`config.mk`:
```
export PLATFORM = asap7
export DESIGN_NAME = hrm_iobox
export DESIGN_NICKNAME = d
export VERILOG_FILES = /design/src/rtl/hrm_iobox.sv
export SDC_FILE = /design/constraint.sdc
export NUM_CORES = 1
export LEC_CHECK = 0
export ABC_AREA = 1
export BUFFER_PORTS_ARGS = -buffer_cell BUFx4_ASAP7_75t_R
export CORE_MARGIN = 1.2
export CORE_UTILIZATION = 55
export CORNER = TC
export CTS_CLUSTER_DIAMETER = 30
export DETAILED_ROUTE_END_ITERATION = 6
export PLACE_DENSITY = 0.77
export SLEW_MARGIN = 30
export SYNTH_ARGS = -nofsm -noshare
export SYNTH_HDL_FRONTEND = slang
export SYNTH_SLANG_ARGS = --single-unit
export TNS_END_PERCENT = 1
```
`constraint.sdc`:
```
# times in ps, capacitances in fF
create_clock -name clk -period 1030 [get_ports clk]
set_input_delay 51.5 -clock clk [delete_from_list [all_inputs] [get_ports clk]]
set_output_delay 51.5 -clock clk [all_outputs]
set_load 1 [all_outputs]
```
`src/rtl/hrm_iobox.sv`:
```
// Multi-channel first-word-fall-through FIFO box with a combinational dump port.
// Define HRM_IOBOX_FILL_EN to drive o_fill with the occupancy of i_rd_ch.
module hrm_iobox #(
  parameter int unsigned WIDTH  = 8,
  parameter int unsigned LGFLEN = 5,
  parameter int unsigned NCH    = 2,
  localparam int unsigned CHW   = (NCH > 1) ? $clog2(NCH) : 1
) (
  input  logic              clk,
  input  logic              i_rst_n,
  input  logic              i_clr,
  input  logic              i_wr,
  input  logic [CHW-1:0]    i_wr_ch,
  input  logic [WIDTH-1:0]  i_data,
  input  logic              i_rd,
  input  logic [CHW-1:0]    i_rd_ch,
  output logic [WIDTH-1:0]  o_data,
  output logic [NCH-1:0]    o_empty_n,
  output logic [NCH-1:0]    o_full,
  output logic [NCH-1:0]    o_err,
  output logic [LGFLEN:0]   o_fill,
  input  logic [CHW-1:0]    i_dmp_ch,
  input  logic [LGFLEN-1:0] i_dmp_pos,
  output logic [WIDTH-1:0]  o_dmp_data,
  output logic              o_dmp_valid
);

  localparam int unsigned DEPTH = 2 ** LGFLEN;
  localparam int unsigned CW    = LGFLEN + 1;

  logic [WIDTH-1:0]  mem_q   [NCH][DEPTH];
  logic [LGFLEN-1:0] rdptr_q [NCH];
  logic [LGFLEN-1:0] rdptr_d [NCH];
  logic [LGFLEN-1:0] wrptr_q [NCH];
  logic [LGFLEN-1:0] wrptr_d [NCH];
  logic [CW-1:0]     cnt_q   [NCH];
  logic [CW-1:0]     cnt_d   [NCH];
  logic [NCH-1:0]    err_q, err_d;
  logic [NCH-1:0]    push_c, pop_c, wr_ok_c, rd_ok_c;

  // Per-channel pointer/count update; a pop on a full channel frees the slot for a same-cycle push.
  always_comb begin
    rdptr_d = rdptr_q;
    wrptr_d = wrptr_q;
    cnt_d   = cnt_q;
    err_d   = err_q;
    push_c  = '0;
    pop_c   = '0;
    wr_ok_c = '0;
    rd_ok_c = '0;
    for (int unsigned c = 0; c < NCH; c++) begin
      push_c[c]  = i_wr && (i_wr_ch == CHW'(c));
      pop_c[c]   = i_rd && (i_rd_ch == CHW'(c));
      rd_ok_c[c] = pop_c[c] && (cnt_q[c] != '0);
      wr_ok_c[c] = push_c[c] && ((cnt_q[c] != CW'(DEPTH)) || rd_ok_c[c]);
      if (i_clr) begin
        rdptr_d[c] = '0;
        wrptr_d[c] = '0;
        cnt_d[c]   = '0;
        err_d[c]   = 1'b0;
      end else begin
        if (wr_ok_c[c]) wrptr_d[c] = wrptr_q[c] + LGFLEN'(1);
        if (rd_ok_c[c]) rdptr_d[c] = rdptr_q[c] + LGFLEN'(1);
        cnt_d[c] = cnt_q[c] + CW'(wr_ok_c[c]) - CW'(rd_ok_c[c]);
        if ((pop_c[c] && !rd_ok_c[c]) || (push_c[c] && !wr_ok_c[c])) err_d[c] = 1'b1;
      end
    end
  end

  always_ff @(posedge clk or negedge i_rst_n) begin
    if (!i_rst_n) begin
      for (int unsigned c = 0; c < NCH; c++) begin
        rdptr_q[c] <= '0;
        wrptr_q[c] <= '0;
        cnt_q[c]   <= '0;
      end
      err_q <= '0;
    end else begin
      rdptr_q <= rdptr_d;
      wrptr_q <= wrptr_d;
      cnt_q   <= cnt_d;
      err_q   <= err_d;
    end
  end

  // Storage is deliberately left without reset.
  always_ff @(posedge clk) begin
    for (int unsigned c = 0; c < NCH; c++) begin
      if (wr_ok_c[c] && !i_clr) mem_q[c][wrptr_q[c]] <= i_data;
    end
  end

  // Head, flags and dump view, all decoded from registered state.
  always_comb begin
    o_data      = '0;
    o_dmp_data  = '0;
    o_dmp_valid = 1'b0;
    o_empty_n   = '0;
    o_full      = '0;
    for (int unsigned c = 0; c < NCH; c++) begin
      o_empty_n[c] = (cnt_q[c] != '0);
      o_full[c]    = (cnt_q[c] == CW'(DEPTH));
      if ((i_rd_ch == CHW'(c)) && (cnt_q[c] != '0)) o_data = mem_q[c][rdptr_q[c]];
      if ((i_dmp_ch == CHW'(c)) && ({1'b0, i_dmp_pos} < cnt_q[c])) begin
        o_dmp_valid = 1'b1;
        o_dmp_data  = mem_q[c][LGFLEN'(rdptr_q[c] + i_dmp_pos)];
      end
    end
  end

  assign o_err = err_q;

`ifdef HRM_IOBOX_FILL_EN
  always_comb begin
    o_fill = '0;
    for (int unsigned c = 0; c < NCH; c++) begin
      if (i_rd_ch == CHW'(c)) o_fill = cnt_q[c];
    end
  end
`else
  assign o_fill = '0;
`endif

endmodule

```
==> flow_metrics.py <==
metrics = {
    "outcome": {
        "run_status": "finished clean",
    },
    "place": {
        "dpl.hpwl_mm": 8.43,
        "place_congestion": 0.618,
        "io_buffers": 43,
        "dp.cells": 4248,
    },
    "layout": {
        "drive_gt1_share_pct": 13.1,
        "layout_commonest_cell": "AO21x1",
        "nets": 4052,
        "area_growth_pct": 2.24,
        "fin_cells": 4326,
        "antenna_cells": 0,
        "final_cell_mix": "799 x AO21x1, 512 x DFFHQNx1, 509 x NOR2x1, 413 x NAND2x1, 407 x AOI21x1",
    },
    "critical_path": {
        "critical-path-top-delay-family": "buffers and inverters",
        "critPathArrivalTime_ps": 790,
        "crit_type": "reg -> out",
        "r2r_slack_ps": 539,
        "worstPathRequired_ps": 979,
        "critPathCaptureType": "primary output",
        "crit_slowest_cell": "INVx1",
        "cp_max_fo": 51,
        "crit_path_start_kind": "flop",
        "max_stage_delay_ps": 132,
        "path_buf_inv": 4,
        "crit_chain": "INVx3 > NAND2x1 > FAx1 > INVx1 > FAx1 > FAx1 > XOR2x2 > XOR2x2 > INVx1 > AOI21x1 > AOI21x1 > AOI21x1 > NAND2x1 > NAND2x1 > BUFx4",
    },
    "synthesis": {
        "synth-async-reset-ratio_pct": 6.23,
        "syn_inst": 4174,
        "ys_seq_area_share_pct": 32.4,
        "synth_top_area_share_pct": 29.9,
        "ys_ff_latch": 546,
        "synth.avg_cell_area_um2": 0.120,
        "yosys_warnings": 1,
        "netlist_area_um2": 500,
        "synthTopCellsByArea": "DFFHQNx1 30%, AO21x1 14%, AOI21x1 9.5%, NOR2x1 8.9%, NAND2x1 7.2%",
        "ys_types": 42,
        "synth_largest_area_cell": "DFFHQNx1",
        "synth_ff_type": "DFFHQNx1",
    },
    "detailed_routing": {
        "wl_m2_mm": 4.55,
        "drt_iter0_drc": 797,
        "route.detailed.drc": 0,
        "wirelength_mm": 13.1,
        "vias": 37287,
        "routed-wl-m4_mm": 2.07,
        "m3WireLength_mm": 6.19,
        "routedWlPerCell_um": 3.04,
        "viasPerCell": 8.62,
        "ant_nets": 0,
        "first_pass_iters": 4,
    },
    "floorplan": {
        "die_w_um": 32.5,
        "dieArea_um2": 1060,
        "die_h_um": 32.5,
        "coreArea_um2": 901,
        "start_util_pct": 55.5,
        "placementRows": 111,
        "io_pins": 50,
    },
    "sta": {
        "hold_viol": 0,
        "worstMarginPinSlew_ps": 227,
        "slew_viol_final": 0,
        "clock_skew_ps": 12.1,
        "finalSetupViolations": 0,
        "fin_crit_sh_pct": 81.7,
        "max_freq_mhz": 1190,
        "rsz0062_at_grt": "no",
        "slew_headroom_pct": 29.2,
        "timing.setup.tns_ps": 0,
        "period_minus_slack_ps": 842,
    },
    "global_route": {
        "grt.total_usage_pct": 14.4,
        "grt_max_degree": 134,
        "first_global_vias": 31746,
        "grt_pass1_wl_mm": 19.2,
        "overflow": 0,
    },
    "job": {
        "drv_cap": 0,
    },
    "cts": {
        "clk_transition_reported_paths_ps": 19,
        "cts_buffer_depth": 3,
        "cts_tree": "built",
        "cts-root-buf": "BUFx8",
        "cts_num_sinks": 546,
        "cts_buffers": 31,
        "cts_resized": 0,
        "worstSkewPairLatency_ps": 109,
        "cts_htree_levels": 1,
    },
    "power": {
        "power_density_nw_per_um2": 3820,
        "ir_drop_mv": 1.98,
        "p_leak_nw": 454,
    },
    "hold_path": {
        "hp-class": "in -> async",
    },
}
[per-stage QoR]
| stage | hold WS [ps] | total power [mW] | setup slack [ps] | utilization (%) | area [um2] |
|---|---|---|---|---|---|
| 3_5_place_dp | 55.4 | 1.45 | 305 | 54.7 | 493 |
| 6_report | 8.06 | 1.95 | 188 | 56.7 | 511 |
| 4_1_cts | 2.43 | 1.93 | 184 | 56.4 | 508 |
| 3_3_place_gp | 54.1 | 1.44 | 312 | 54.5 | 491 |
| 5_1_grt | 3.57 | 1.99 | 172 | 56.7 | 511 |
| 2_1_floorplan | 30.3 | 1.33 | 420 | - | 502 |
[Yosys cell counts, types with 4 or more instances]
master	instances
OAI22x1	6
XOR2x2	15
NOR3x1	5
AO21x2	23
XNOR2x2	4
AOI221x1	34
DFFHQNx1	512
OAI21x1	256
BUFx4f	5
AO32x1	4
AND2x2	54
FAx1	8
BUFx4	4
AO22x1	15
BUFx2	262
DFFASRHQNx1	34
NAND3x1	18
NOR2x2	34
AND3x1	43
BUFx6f	23
AO221x1	8
AOI211x1	13
BUFx3	39
OA21x2	193
OR3x1	71
AOI21x1	407
NAND2x2	20
NOR2x1	509
NAND2x1	413
AO21x1	799
INVx1	329
[path summary, 6_finish.rpt]
check / startpoint / end / cells after the start
max: rdptr_q[5] / o_dmp_data[4] / 15
min: i_rst_n / cnt_q[0] / 3
max in group asynchronous: i_rst_n / wrptr_q[0] / 3
min reg2reg: mem_q[0][372] / mem_q[0][372] / 1
min in group clk: i_data[5] / mem_q[0][453] / 3
max reg2reg: cnt_q[2] / mem_q[0][309] / 8
[tightest hold or removal path, cell delays in order]
cell and delay, ps:
BUFx2 13, BUFx4 21, BUFx2 73
[sequential cells by signal, summed over array words and instances (netlist names)]
name,count
mem_q,512
cnt_q,12
rdptr_q,10
wrptr_q,10
o_err,2
[cell type report]
class,count,area (um2)
fill,4748,390
multi-input combinational,2958,296
inverter,333,15.0
clock inverter,6,0.539
sequential,546,162
timing repair buffer,113,14.8
tap,278,8.11
tie,40,1.75
clock buffer,52,13.2
[where the power goes]
part	switching, mW	internal (mW)	total, mW
combinational	0.432	0.297	0.730
sequential	0.0436	0.673	0.717
clock	0.233	0.271	0.504
[cells by family (layout without fill, tap and decap cells)]
logic type	count (synthesis)	in the layout	synth area share, %
AOI/OAI and AO/OA	1762	1762	36.7
and+or+nand+nor	1169	1169	21.5
buffers and inverters	668	504	8.43
DFF	546	546	32.4
xor gates and xnor gates	19	19	0.610
adders and majority gates	8	8	0.327
other	2	40	0.0175
[metal layers]
| metal | vias up | GRT usage [%] | part of all wire (%) |
|---|---|---|---|
| M1 | 13548 | - | - |
| M2 | 20406 | 35.1 | 35 |
| M3 | 3052 | 28.4 | 47 |
| M4 | 267 | 4.24 | 16 |
| M5 | 12 | 2.19 | 2.4 |
| M6 | 2 | 0 | 0.076 |
| M7 | - | 0 | 0.023 |
[repair_timing]
item	4_1_cts	5_1_grt
hold buffers	12	0
setup buffers	0	0
hold endpoints to repair	99	0
Power figures use the tool's default switching activity.
